$ cat config.mk
export PLATFORM = asap7
export DESIGN_NAME = spi_aes_initiator
export DESIGN_NICKNAME = d
export VERILOG_FILES = /design/src/rtl/spi_aes_initiator.sv
export SDC_FILE = /design/constraint.sdc
export NUM_CORES = 1
export LEC_CHECK = 0
export BUFFER_PORTS_ARGS = -buffer_cell BUFx2_ASAP7_75t_R
export CORE_UTILIZATION = 40
export CORNER = TC
export DETAILED_ROUTE_END_ITERATION = 12
export SLEW_MARGIN = 20
export SYNTH_ARGS = -nofsm -noshare
export SYNTH_HDL_FRONTEND = slang
export SYNTH_SLANG_ARGS = --single-unit
$ cat constraint.sdc
# times in ps, capacitances in fF
create_clock -name in_clk -period 4030 [get_ports in_clk]
set_clock_uncertainty 15 [all_clocks]
set_input_delay 1209 -clock in_clk [delete_from_list [all_inputs] [get_ports in_clk]]
set_output_delay 1209 -clock in_clk [all_outputs]
set_load 0.5 [all_outputs]
$ cat src/rtl/spi_aes_initiator.sv
// SPI mode-0 initiator for an AES subnode: shifts out {msg_in, key_in} MSB first,
// waits for the subnode to compute, then reads back one result block.
module spi_aes_initiator #(
   parameter int nk      = 8,
   parameter int nb      = 4,
   parameter int CLK_DIV = 2
) (
   input  logic                in_clk,
   input  logic                rst,
   input  logic                start,
   input  logic [32*nb-1:0]    msg_in,
   input  logic [32*nk-1:0]    key_in,
   input  logic                miso,
   output logic                sclk,
   output logic                cs,
   output logic                mosi,
   output logic                busy,
   output logic                done,
   output logic [32*nb-1:0]    result_out
);

   localparam int TX_BITS = 32*nb + 32*nk;
   localparam int RX_BITS = 32*nb;
   localparam int CNT_W   = $clog2(TX_BITS + 1);
   localparam int DIV_W   = $clog2(2*CLK_DIV);

   localparam logic [DIV_W-1:0] HALF_LEN = DIV_W'(CLK_DIV - 1);
   localparam logic [DIV_W-1:0] GAP_LEN  = DIV_W'(2*CLK_DIV - 1);
   localparam logic [DIV_W-1:0] DIV_ONE  = DIV_W'(1);
   localparam logic [CNT_W-1:0] TX_LEN   = CNT_W'(TX_BITS);
   localparam logic [CNT_W-1:0] RX_LEN   = CNT_W'(RX_BITS);
   localparam logic [CNT_W-1:0] CNT_ONE  = CNT_W'(1);

   typedef enum logic [2:0] {IDLE, SETUP, TX, GAP, RX, FINISH} state_t;

   state_t               state_reg, state_next;
   logic [DIV_W-1:0]     div_reg, div_next;
   logic [CNT_W-1:0]     bit_reg, bit_next;
   logic [TX_BITS-1:0]   tx_reg, tx_next;
   logic [RX_BITS-1:0]   rx_reg, rx_next;
   logic [RX_BITS-1:0]   result_reg, result_next;
   logic                 sclk_reg, sclk_next;
   logic                 cs_reg, cs_next;
   logic                 mosi_reg, mosi_next;
   logic                 busy_reg, busy_next;
   logic                 done_reg, done_next;

   always_ff @(posedge in_clk or posedge rst) begin
      if (rst) begin
         state_reg  <= IDLE;
         div_reg    <= '0;
         bit_reg    <= '0;
         tx_reg     <= '0;
         rx_reg     <= '0;
         result_reg <= '0;
         sclk_reg   <= 1'b0;
         cs_reg     <= 1'b1;
         mosi_reg   <= 1'b0;
         busy_reg   <= 1'b0;
         done_reg   <= 1'b0;
      end else begin
         state_reg  <= state_next;
         div_reg    <= div_next;
         bit_reg    <= bit_next;
         tx_reg     <= tx_next;
         rx_reg     <= rx_next;
         result_reg <= result_next;
         sclk_reg   <= sclk_next;
         cs_reg     <= cs_next;
         mosi_reg   <= mosi_next;
         busy_reg   <= busy_next;
         done_reg   <= done_next;
      end
   end

   always_comb begin
      state_next  = state_reg;
      div_next    = div_reg;
      bit_next    = bit_reg;
      tx_next     = tx_reg;
      rx_next     = rx_reg;
      result_next = result_reg;
      sclk_next   = sclk_reg;
      cs_next     = cs_reg;
      mosi_next   = mosi_reg;
      busy_next   = busy_reg;
      done_next   = 1'b0;
      case (state_reg)
         IDLE: begin
            sclk_next = 1'b0;
            cs_next   = 1'b1;
            mosi_next = 1'b0;
            busy_next = 1'b0;
            // done_reg high means this is the done cycle; a start here is dropped
            if (start && !done_reg) begin
               state_next = SETUP;
               tx_next    = {msg_in, key_in};
               mosi_next  = msg_in[32*nb-1];
               cs_next    = 1'b0;
               busy_next  = 1'b1;
               div_next   = HALF_LEN;
            end
         end
         SETUP: begin
            if (div_reg == '0) begin
               state_next = TX;
               div_next   = HALF_LEN;
               bit_next   = TX_LEN;
               mosi_next  = tx_reg[TX_BITS-1];
            end else begin
               div_next = div_reg - DIV_ONE;
            end
         end
         TX: begin
            if (div_reg != '0) begin
               div_next = div_reg - DIV_ONE;
            end else if (!sclk_reg) begin
               sclk_next = 1'b1;
               div_next  = HALF_LEN;
            end else begin
               sclk_next = 1'b0;
               div_next  = HALF_LEN;
               if (bit_reg == CNT_ONE) begin
                  state_next = GAP;
                  bit_next   = '0;
                  mosi_next  = 1'b0;
                  div_next   = GAP_LEN;
               end else begin
                  bit_next  = bit_reg - CNT_ONE;
                  tx_next   = {tx_reg[TX_BITS-2:0], 1'b0};
                  mosi_next = tx_reg[TX_BITS-2];
               end
            end
         end
         GAP: begin
            if (div_reg == '0) begin
               state_next = RX;
               div_next   = HALF_LEN;
               bit_next   = RX_LEN;
            end else begin
               div_next = div_reg - DIV_ONE;
            end
         end
         RX: begin
            mosi_next = 1'b0;
            // after the last period a final low half keeps cs asserted past the last edge
            if (div_reg != '0) begin
               div_next = div_reg - DIV_ONE;
            end else if (!sclk_reg) begin
               if (bit_reg == '0) begin
                  state_next  = FINISH;
                  cs_next     = 1'b1;
                  result_next = rx_reg;
               end else begin
                  sclk_next = 1'b1;
                  div_next  = HALF_LEN;
                  rx_next   = {rx_reg[RX_BITS-2:0], miso};
               end
            end else begin
               sclk_next = 1'b0;
               div_next  = HALF_LEN;
               bit_next  = bit_reg - CNT_ONE;
            end
         end
         FINISH: begin
            sclk_next  = 1'b0;
            cs_next    = 1'b1;
            done_next  = 1'b1;
            busy_next  = 1'b0;
            state_next = IDLE;
         end
         default: state_next = IDLE;
      endcase
   end

   assign sclk       = sclk_reg;
   assign cs         = cs_reg;
   assign mosi       = mosi_reg;
   assign busy       = busy_reg;
   assign done       = done_reg;
   assign result_out = result_reg;

endmodule

### Yosys cells after proc, flatten, opt, wreduce, memory -nomap -nowiden

Cells that the tools add are included.

| operators by class | value |
|---|---|
| add/subtract/negate cells | 2 |
| equality and inequality tests | 18 |
| muxes and demuxes | 52 |
| bitwise logic cells | 3 |
| reductions and logical operators | 24 |

Operators with widths:

| cell | count |
|---|---|
| 2-to-1 mux 384 bit | 4 |
| one-hot mux 384 bit (2 select lines) | 1 |
| 2-to-1 mux 9 bit | 7 |
| one-hot mux 9 bit (4 select lines) | 1 |
| 2-to-1 mux 3 bit | 9 |
| inequality test 2 bit (second input constant) | 11 |
| 2-to-1 mux 1 bit | 16 |
| 2-to-1 mux 2 bit | 8 |
| AND reduction 4 bit | 4 |
| one-hot mux 3 bit (5 select lines) | 1 |
| nonzero test 4 bit | 3 |
| == test 9 x 1 -> 1 bit (second input constant) | 1 |
| zero test 9 bit | 1 |
| AND reduction 9 bit | 1 |
| subtractor 9 x 1 -> 9 bit (second input constant) | 1 |
| one-hot mux 2 bit (4 select lines) | 1 |
| AND reduction 7 bit | 1 |
| == test 3 x 2 -> 1 bit (second input constant) | 2 |
| == test 3 bit (second input constant) | 2 |
| one-hot mux 1 bit (3 select lines) | 2 |
| AND reduction 3 bit | 2 |
| nonzero test 2 bit | 3 |
| nonzero test 3 bit | 2 |
| AND reduction 5 bit | 1 |
| 11 further kinds | 14 |

| storage, ports and cells | value |
|---|---|
| flip-flop bits (word level) | 659 |
| output and inout bits | 133 |
| logic and storage cells | 110 |

### Depth between registers and ports, before layout

Gate-level depths: netlist of the first run.

| logic depth | value |
|---|---|
| depth after elaboration | 5 |
| mapped depth | 9 |
| gate-level depth less buffers | 5 |

### Worst setup path before layout of the first run

No wires, ideal clock.

| timing path | value |
|---|---|
| path kind | input to register |
| start point | in start |
| end point | reg tx_reg[0] |
| arrival time | 1,391.9 ps |
| required time | 3,988.2 ps |
| path slack | 2,596.2 ps |
| stages on the path | 8 |
| buffers on the path | 3 |
| cell sequence | AND2x2 NAND2x1 OA21x2 BUFx3 BUFx2 BUFx2 OR3x1 OAI21x1 |

| on the way | value |
|---|---|
| word-level cells in the longest chain between the ends | 3 |

Ends and longest elaborated chain:

| element | line | source |
|---|---|---|
| from (decl) | 10 | `input logic start,` |
| logical AND 1 bit | 95 | `if (start && !done_reg) begin` |
| inequality test 2 bit (no source line) | - |  |
| AND reduction 5 bit (no source line) | - |  |
| to (signal assigned) | 65 | `tx_reg <= tx_next;` |
| to (decl) | 39 | `logic [TX_BITS-1:0] tx_reg, tx_next;` |

No other way between the ends.
A chain may end at the register's enable or synchronous reset.

### Worst setup path in the final report of the first run

| timing path | value |
|---|---|
| start point | in start |
| end point | reg tx_reg[93] |

The elaborated chain is that of the path after synthesis.

==> results.md, run 1 <==
- Result of the run: finished clean
- Fraction of final layout cells sized beyond drive strength 1: 27.1%
- Unique cell type count in the Yosys netlist: 30
- Max H-tree Level: 2
- Detail Placement HPWL: 7200 um
- Total leakage power: 477 nW
- Number of pins exceeding their max-slew limit in the final report: 0
- Cts bufs inserted: 39
- Clock Tree Root: BUFx8_ASAP7_75t_R
- Required time of the critical path: 4085 ps
- Aggregate routed wire length: 11200 um
- Sink count of the clock tree: 659
- Total Power Consumption: 0.000851 W
- Cell area after placement: 552 um^2
- Post-route worst hold slack: 42.7 ps
- Final hold viol count: 0
- Unrepaired setup endpoints after global routing: no
- Number of flip-flops under the largest register name: 384
- Detailed Route Iter0 Violations: 873
- Synthesized flop and latch total: 659
- WL M4: 953 um
- Max-slew headroom: 18.0%
- Global-route wire length before repair: 17200 um
- Number of global-route vias before repair: 30700
- Final critical path time including I/O delays and setup: 1751 ps
- Count of inserted antenna diode cells: 0
- Vias per std cell: 7.42
- Wl on M2: 4580 um
- Areal power density over the cells: 1480 mW/mm^2
- Crit Path Max Fanout: 64
- Max Fclk: 0.571 GHz
- Avg Inst Size Synth: 0.152 um^2
- Setup Crit Path Kind: primary input to flop
- Share of synthesized area occupied by flip-flops and latches: 50.5%
- Kind of end point of the critical path: flop
- Number of hold buffers added after cts: 0
- Remaining Overflow, GRT: 0
- Standard-cell row count: 129
- Average wire length per cell after detail routing: 2.44 um
- Setup tns final: 0 ps
- Count of mapped cells out of synthesis: 3255
- Port Buffers: 520
- Nets: 4624
- Least-Margin Pin Slew: 262 ps
- Register area: 250 um^2
- Y dimension of the die: 37.2 um
- Detailed Routing Iterations Pass 1: 4
- Main flop type after synthesis: DFFASRHQNx1_ASAP7_75t_R
- Initial standard-cell utilization of the core: 40.4%
- Total standard cell area after synthesis: 494 um^2
- Number of max-cap violations: 0
- Area taken by multi-input logic gates: 213 um^2
- Arrival @ worst endpoint: 1806 ps
- Clock Pin Slew Worst Setup and Hold Paths: 16 ps
- M3 routed wirelength: 5270 um
- Worst VDD drop: 590 uV
- Syn. warnings: 1
- Via count: 34000
- Type of element launching the critical path: primary input
- Die Wd: 37.2 um
- Hold WC Path Type: flop to flop
- Number of primary I/O pins: 521
- Cell area after layout: 576 um^2
- Placer's final routability congestion estimate: 0.557
- Placeable Area: 0.00122 mm^2
- FILL cells: 6270
- Worst skew pair latency: 102 ps
- Final worst path period share: 43.5%
- Setup violation total in the final timing report: 0
- Maximum number of pins on one net before global-route repair: 214
- DRC errors left: 0
- TritonCTS clock tree: done
- Overall Global Routing Usage: 9.46%
- Die outline area: 0.00138 mm^2
- Post-synthesis to final-layout area growth: 16.5%
- Number of routed nets with antenna violations: 0
- Buffers inserted during post-CTS setup optimization: 0
- Async S/R FF share, synth: 100%
- Buffer depth of the longest clock path: 3
- Number of instances resized during post-cts repair: 0
## critical path, cell delays in order
cell and delay, ps:
BUFx2_ASAP7_75t_R 18, AND2x2_ASAP7_75t_R 27, NAND2x1_ASAP7_75t_R 16, OA21x2_ASAP7_75t_R 62, NOR2x2_ASAP7_75t_R 95, BUFx3_ASAP7_75t_R 86
BUFx10_ASAP7_75t_R 60, BUFx24_ASAP7_75t_R 33, BUFx24_ASAP7_75t_R 67, AOI21x1_ASAP7_75t_R 23
## power by group
group / leakage, nW / total (W) / internal, W / switching, W
Combinational: 334 / 0.000348 / 0.000161 / 0.000186
Sequential: 117 / 0.000349 / 0.000297 / 0.0000519
Clock: 25.4 / 0.000154 / 0.0000833 / 0.0000704
## kinds of logic (layout without fill, tap and decap cells)
family                 after synthesis  in the layout  share of synthesized area (%)
buffers and inverters              442            795                           6.35
flip-flops                         659            659                           50.5
AO/OA/AOI/OAI                     1457           1457                           30.6
AND/OR/NAND/NOR                    696            696                           12.5
other                                1            659                        0.00885
## synth_stat cells, types with 5 or more instances
cell / number / area, um^2
BUFx2_ASAP7_75t_R: 243 / 17.7
AND3x1_ASAP7_75t_R: 166 / 14.5
OR3x1_ASAP7_75t_R: 7 / 0.612
INVx1_ASAP7_75t_R: 147 / 6.43
BUFx6f_ASAP7_75t_R: 38 / 5.54
NOR2x1_ASAP7_75t_R: 387 / 33.9
AOI21x1_ASAP7_75t_R: 539 / 62.9
BUFx3_ASAP7_75t_R: 10 / 0.875
DFFASRHQNx1_ASAP7_75t_R: 659 / 250
AO21x1_ASAP7_75t_R: 400 / 35.0
NAND2x1_ASAP7_75t_R: 118 / 10.3
OAI21x1_ASAP7_75t_R: 7 / 0.816
OA21x2_ASAP7_75t_R: 496 / 50.6
AND2x2_ASAP7_75t_R: 5 / 0.437
## per-layer routing
metal  share of wire (%)  GRT usage, %  vias to the layer above
M7                     0             0                        -
M6                     0             0                        0
M5                   3.7          2.22                        0
M4                   8.5          2.48                      354
M3                    47          17.9                     1656
M2                    41          24.2                    19700
M1                     -             -                    12300
## through the flow
step	util (%)	cells	setup WS, ps
2_1_floorplan	-	3913	310
3_3_place_gp	45.0	4496	2278
3_5_place_dp	45.1	4500	2261
4_1_cts	46.5	4571	2360
5_1_grt	47.1	4589	2273
6_report	47.1	4589	2279
## worst paths after layout
| check | start | to | slack, ps | cells past startpoint |
|---|---|---|---|---|
| setup / recovery | start | tx_reg[93] | 2279 | 10 |
| hold / removal | tx_reg[0] | tx_reg[0] | 43 | 1 |
| setup reg to reg | state_reg[0] | tx_reg[90] | 3225 | 9 |
| hold reg to reg | tx_reg[0] | tx_reg[0] | 43 | 1 |
| max in group asynchronous | rst | tx_reg[308] | 2407 | 6 |
| min in group asynchronous | rst | tx_reg[72] | 1112 | 2 |
## placed cells by master (no fill, tap or decap)
cell type                instances
AND2x2_ASAP7_75t_R               5
AND3x1_ASAP7_75t_R             165
AND3x2_ASAP7_75t_R               1
AND4x1_ASAP7_75t_R               4
AND5x1_ASAP7_75t_R               1
AND5x2_ASAP7_75t_R               2
AO21x1_ASAP7_75t_R             400
AO221x1_ASAP7_75t_R              3
AO22x1_ASAP7_75t_R               2
AO32x1_ASAP7_75t_R               4
AOI211x1_ASAP7_75t_R             1
AOI21x1_ASAP7_75t_R            539
AOI22x1_ASAP7_75t_R              1
BUFx10_ASAP7_75t_R              16
BUFx16f_ASAP7_75t_R             38
BUFx2_ASAP7_75t_R              527
BUFx24_ASAP7_75t_R              20
BUFx3_ASAP7_75t_R               16
BUFx6f_ASAP7_75t_R              12
BUFx8_ASAP7_75t_R               11
DFFASRHQNx1_ASAP7_75t_R        659
INVx1_ASAP7_75t_R              146
INVx2_ASAP7_75t_R                1
INVx3_ASAP7_75t_R                1
INVx4_ASAP7_75t_R                3
INVx5_ASAP7_75t_R                2
INVx6_ASAP7_75t_R                2
NAND2x1_ASAP7_75t_R            118
NAND3x1_ASAP7_75t_R              2
NOR2x1_ASAP7_75t_R             387
NOR2x2_ASAP7_75t_R               1
OA21x2_ASAP7_75t_R             496
OA31x2_ASAP7_75t_R               1
OAI21x1_ASAP7_75t_R              7
OAI22x1_ASAP7_75t_R              3
OR2x2_ASAP7_75t_R                3
OR3x1_ASAP7_75t_R                7
TIEHIx1_ASAP7_75t_R            659
## layout make-up
| cell class | instances | area share, % |
|---|---|---|
| flip-flops and latches | 659 | 43.4 |
| multi-input cells | 2153 | 37.0 |
| repair buffers | 576 | 8.97 |
| tie cells | 659 | 5.00 |
| clock buffers | 64 | 2.78 |
| well taps | 323 | 1.64 |
| inverters | 148 | 1.13 |
| clock inverters | 7 | 0.119 |
Power figures use the tool's default switching activity.
==> run 2: changes to the inputs <==
==> constraint.sdc (replaced) <==
# times in ps, capacitances in fF
create_clock -name in_clk -period 1620 [get_ports in_clk]
set_clock_uncertainty 15 [all_clocks]
set_input_delay 486 -clock in_clk [delete_from_list [all_inputs] [get_ports in_clk]]
set_output_delay 486 -clock in_clk [all_outputs]
set_load 0.5 [all_outputs]
==> run 2 against run 1 <==
- via count increased by 0.12%
- die area unchanged
- critical path depth is 2 lower
- final cell count barely moved
- power grew 150%
- clock power grew 140%
- combinational power up 150%
- critical endpoint is now tx_reg[125]
- hold slack worse by 0.98 ps
- sequential share of layout area up 0.11 points
- global-route usage about the same
- critical path type unchanged
==> results.md, run 2 (synthesis results as in run 1) <==
- Cell breakdown of the critical path: BUFx2 -> AND2x2 -> NAND2x1 -> OA21x2 -> NOR2x2 -> BUFx3 -> BUFx6f -> AOI21x1
- Count of inserted antenna diode cells: 0
- Buffer depth of the longest clock path: 3
- Die Wd: 37.2 um
- Arrival @ worst endpoint: 953 ps
- Max-slew headroom: 1.22%
- Maximum single-stage delay on the critical path: 85 ps
- Result of the run: finished clean
- Unrepaired setup endpoints after global routing: no
- Worst skew pair latency: 101 ps
- Overall Global Routing Usage: 9.46%
- Final hold viol count: 0
- Placer's final routability congestion estimate: 0.562
- Average wire length per cell after detail routing: 2.46 um
- Total leakage power: 474 nW
- Cell with the biggest individual delay on the critical path: BUFx3_ASAP7_75t_R
- Total Power Consumption: 0.00210 W
- Number of hold buffers added after cts: 0
- Remaining Overflow, GRT: 0
- Clock Pin Slew Worst Setup and Hold Paths: 16 ps
- Cell Count Post-Placement: 4498
- Crit Path Max Fanout: 65
- Hold WC Path Type: flop to flop
- Least-Margin Pin Slew: 316 ps
- Areal power density over the cells: 3660 mW/mm^2
- Worst VDD drop: 1450 uV
- Max Fclk: 1.11 GHz
- Layout Cells excl Fill: 4588
- Number of routed nets with antenna violations: 0
- Kind of end point of the critical path: flop
- Global-route wire length before repair: 17200 um
- Via count: 34100
- Setup tns final: 0 ps
- Nets: 4625
- TritonCTS clock tree: done
- DRC errors left: 0
- Top library cells by usage in the layout, fill and taps aside: 659 x DFFASRHQNx1_ASAP7_75t_R, 659 x TIEHIx1_ASAP7_75t_R, 539 x AOI21x1_ASAP7_75t_R, 527 x BUFx2_ASAP7_75t_R, 496 x OA21x2_ASAP7_75t_R
- Register area: 250 um^2
- FILL cells: 6318
- Standard-cell row count: 129
- Number of pins exceeding their max-slew limit in the final report: 0
- Clock Tree Root: BUFx8_ASAP7_75t_R
- Final critical path time including I/O delays and setup: 901 ps
- Cts bufs inserted: 39
- Fraction of final layout cells sized beyond drive strength 1: 27.1%
- Post-synthesis to final-layout area growth: 16.2%
- Number of flip-flops under the largest register name: 384
- Setup Crit Path Kind: primary input to flop
- Utilization of the core after routing: 47.0%
- Placeable Area: 0.00122 mm^2
- Number of primary I/O pins: 521
- Final worst path period share: 55.6%
- Number of max-cap violations: 0
- Y dimension of the die: 37.2 um
- Setup violation total in the final timing report: 0
- Max H-tree Level: 2
- Maximum number of pins on one net before global-route repair: 186
- Initial standard-cell utilization of the core: 40.4%
- Area taken by multi-input logic gates: 213 um^2
- Buffers inserted during post-CTS setup optimization: 0
- Die outline area: 0.00138 mm^2
- Number of instances resized during post-cts repair: 0
- Port Buffers: 520
- Sink count of the clock tree: 659
- Required time of the critical path: 1672 ps
- Detailed Route Iter0 Violations: 1008
- Detailed Routing Iterations Pass 1: 4
- Type of element launching the critical path: primary input
- Detail Placement HPWL: 7190 um
- Number of buffer and inverter instances along the worst setup path: 3
- Aggregate routed wire length: 11300 um
- Number of global-route vias before repair: 30300
- Critical path's top delay family: buffers and inverters
- Vias per std cell: 7.43
[run 2: changes by cell type in the layout (fill, tap and decap cells not counted)]
cell                    before  now
INVx8_ASAP7_75t_R            0    1
INVx4_ASAP7_75t_R            3    2
BUFx6f_ASAP7_75t_R          12   10
BUFx16f_ASAP7_75t_R         38   42
INVx6_ASAP7_75t_R            2    0
INVx3_ASAP7_75t_R            1    4
INVx5_ASAP7_75t_R            2    1
BUFx24_ASAP7_75t_R          20   13
BUFx10_ASAP7_75t_R          16   14
BUFx12f_ASAP7_75t_R          0    1
CKINVDCx11_ASAP7_75t_R       0    1
INVx11_ASAP7_75t_R           0    1
BUFx3_ASAP7_75t_R           16   19
[run 2: worst reg2reg max path, stage by stage, from the launching register on]
cell,delay (ps)
DFFASRHQNx1_ASAP7_75t_R,104
INVx1_ASAP7_75t_R,56
AND3x2_ASAP7_75t_R,42
OA21x2_ASAP7_75t_R,87
NOR2x2_ASAP7_75t_R,112
BUFx3_ASAP7_75t_R,98
BUFx6f_ASAP7_75t_R,84
AOI21x1_ASAP7_75t_R,94
[run 2: where the power goes]
| group | leakage [nW] | internal, W | switching [W] | total (W) |
|---|---|---|---|---|
| clock network | 24.3 | 0.000196 | 0.000176 | 0.000372 |
| logic | 332 | 0.000397 | 0.000463 | 0.000861 |
| registers | 117 | 0.000739 | 0.000130 | 0.000869 |
| total | 474 | 0.00133 | 0.000769 | 0.00210 |
[run 2: worst paths after layout]
check	to	slack [ps]	depth (start not counted)	start
setup / recovery	tx_reg[125]	719	8	start
hold / removal	tx_reg[0]	42	1	tx_reg[0]
setup reg to reg	tx_reg[125]	899	7	state_reg[1]
hold reg to reg	tx_reg[0]	42	1	tx_reg[0]
max in group asynchronous	cs	913	4	rst
min in group asynchronous	result_out[65]	384	2	rst
[run 2: routing by layer]
layer	part of all wire [%]	wire [um]	global-route usage, %	vias to the layer above
M5	4.0	446	2.43	0
M4	8.8	987	2.51	362
M2	41	4590	24.2	19700
M6	0	0	0	0
M1	-	-	-	12300
M7	0	0	0	-
M3	47	5250	17.7	1685
[run 2: cell type report]
type | count | area share [%]
timing repair buffer | 577 | 8.82
inverter | 148 | 1.15
tie | 659 | 5.02
tap | 323 | 1.64
sequential | 659 | 43.5
multi-input combinational | 2153 | 37.1
clock inverter | 9 | 0.190
clock buffer | 60 | 2.63
[run 2: through the flow]
| stage | setup slack (ps) | hold slack, ps | area, um^2 |
|---|---|---|---|
| 6_report | 719 | 41.7 | 575 |
| 5_1_grt | 717 | 43.1 | 575 |
| 4_1_cts | 768 | 41.5 | 566 |
| 3_5_place_dp | 663 | 41.9 | 550 |
| 3_3_place_gp | 665 | 41.5 | 550 |
| 2_1_floorplan | 280 | 39.7 | 523 |
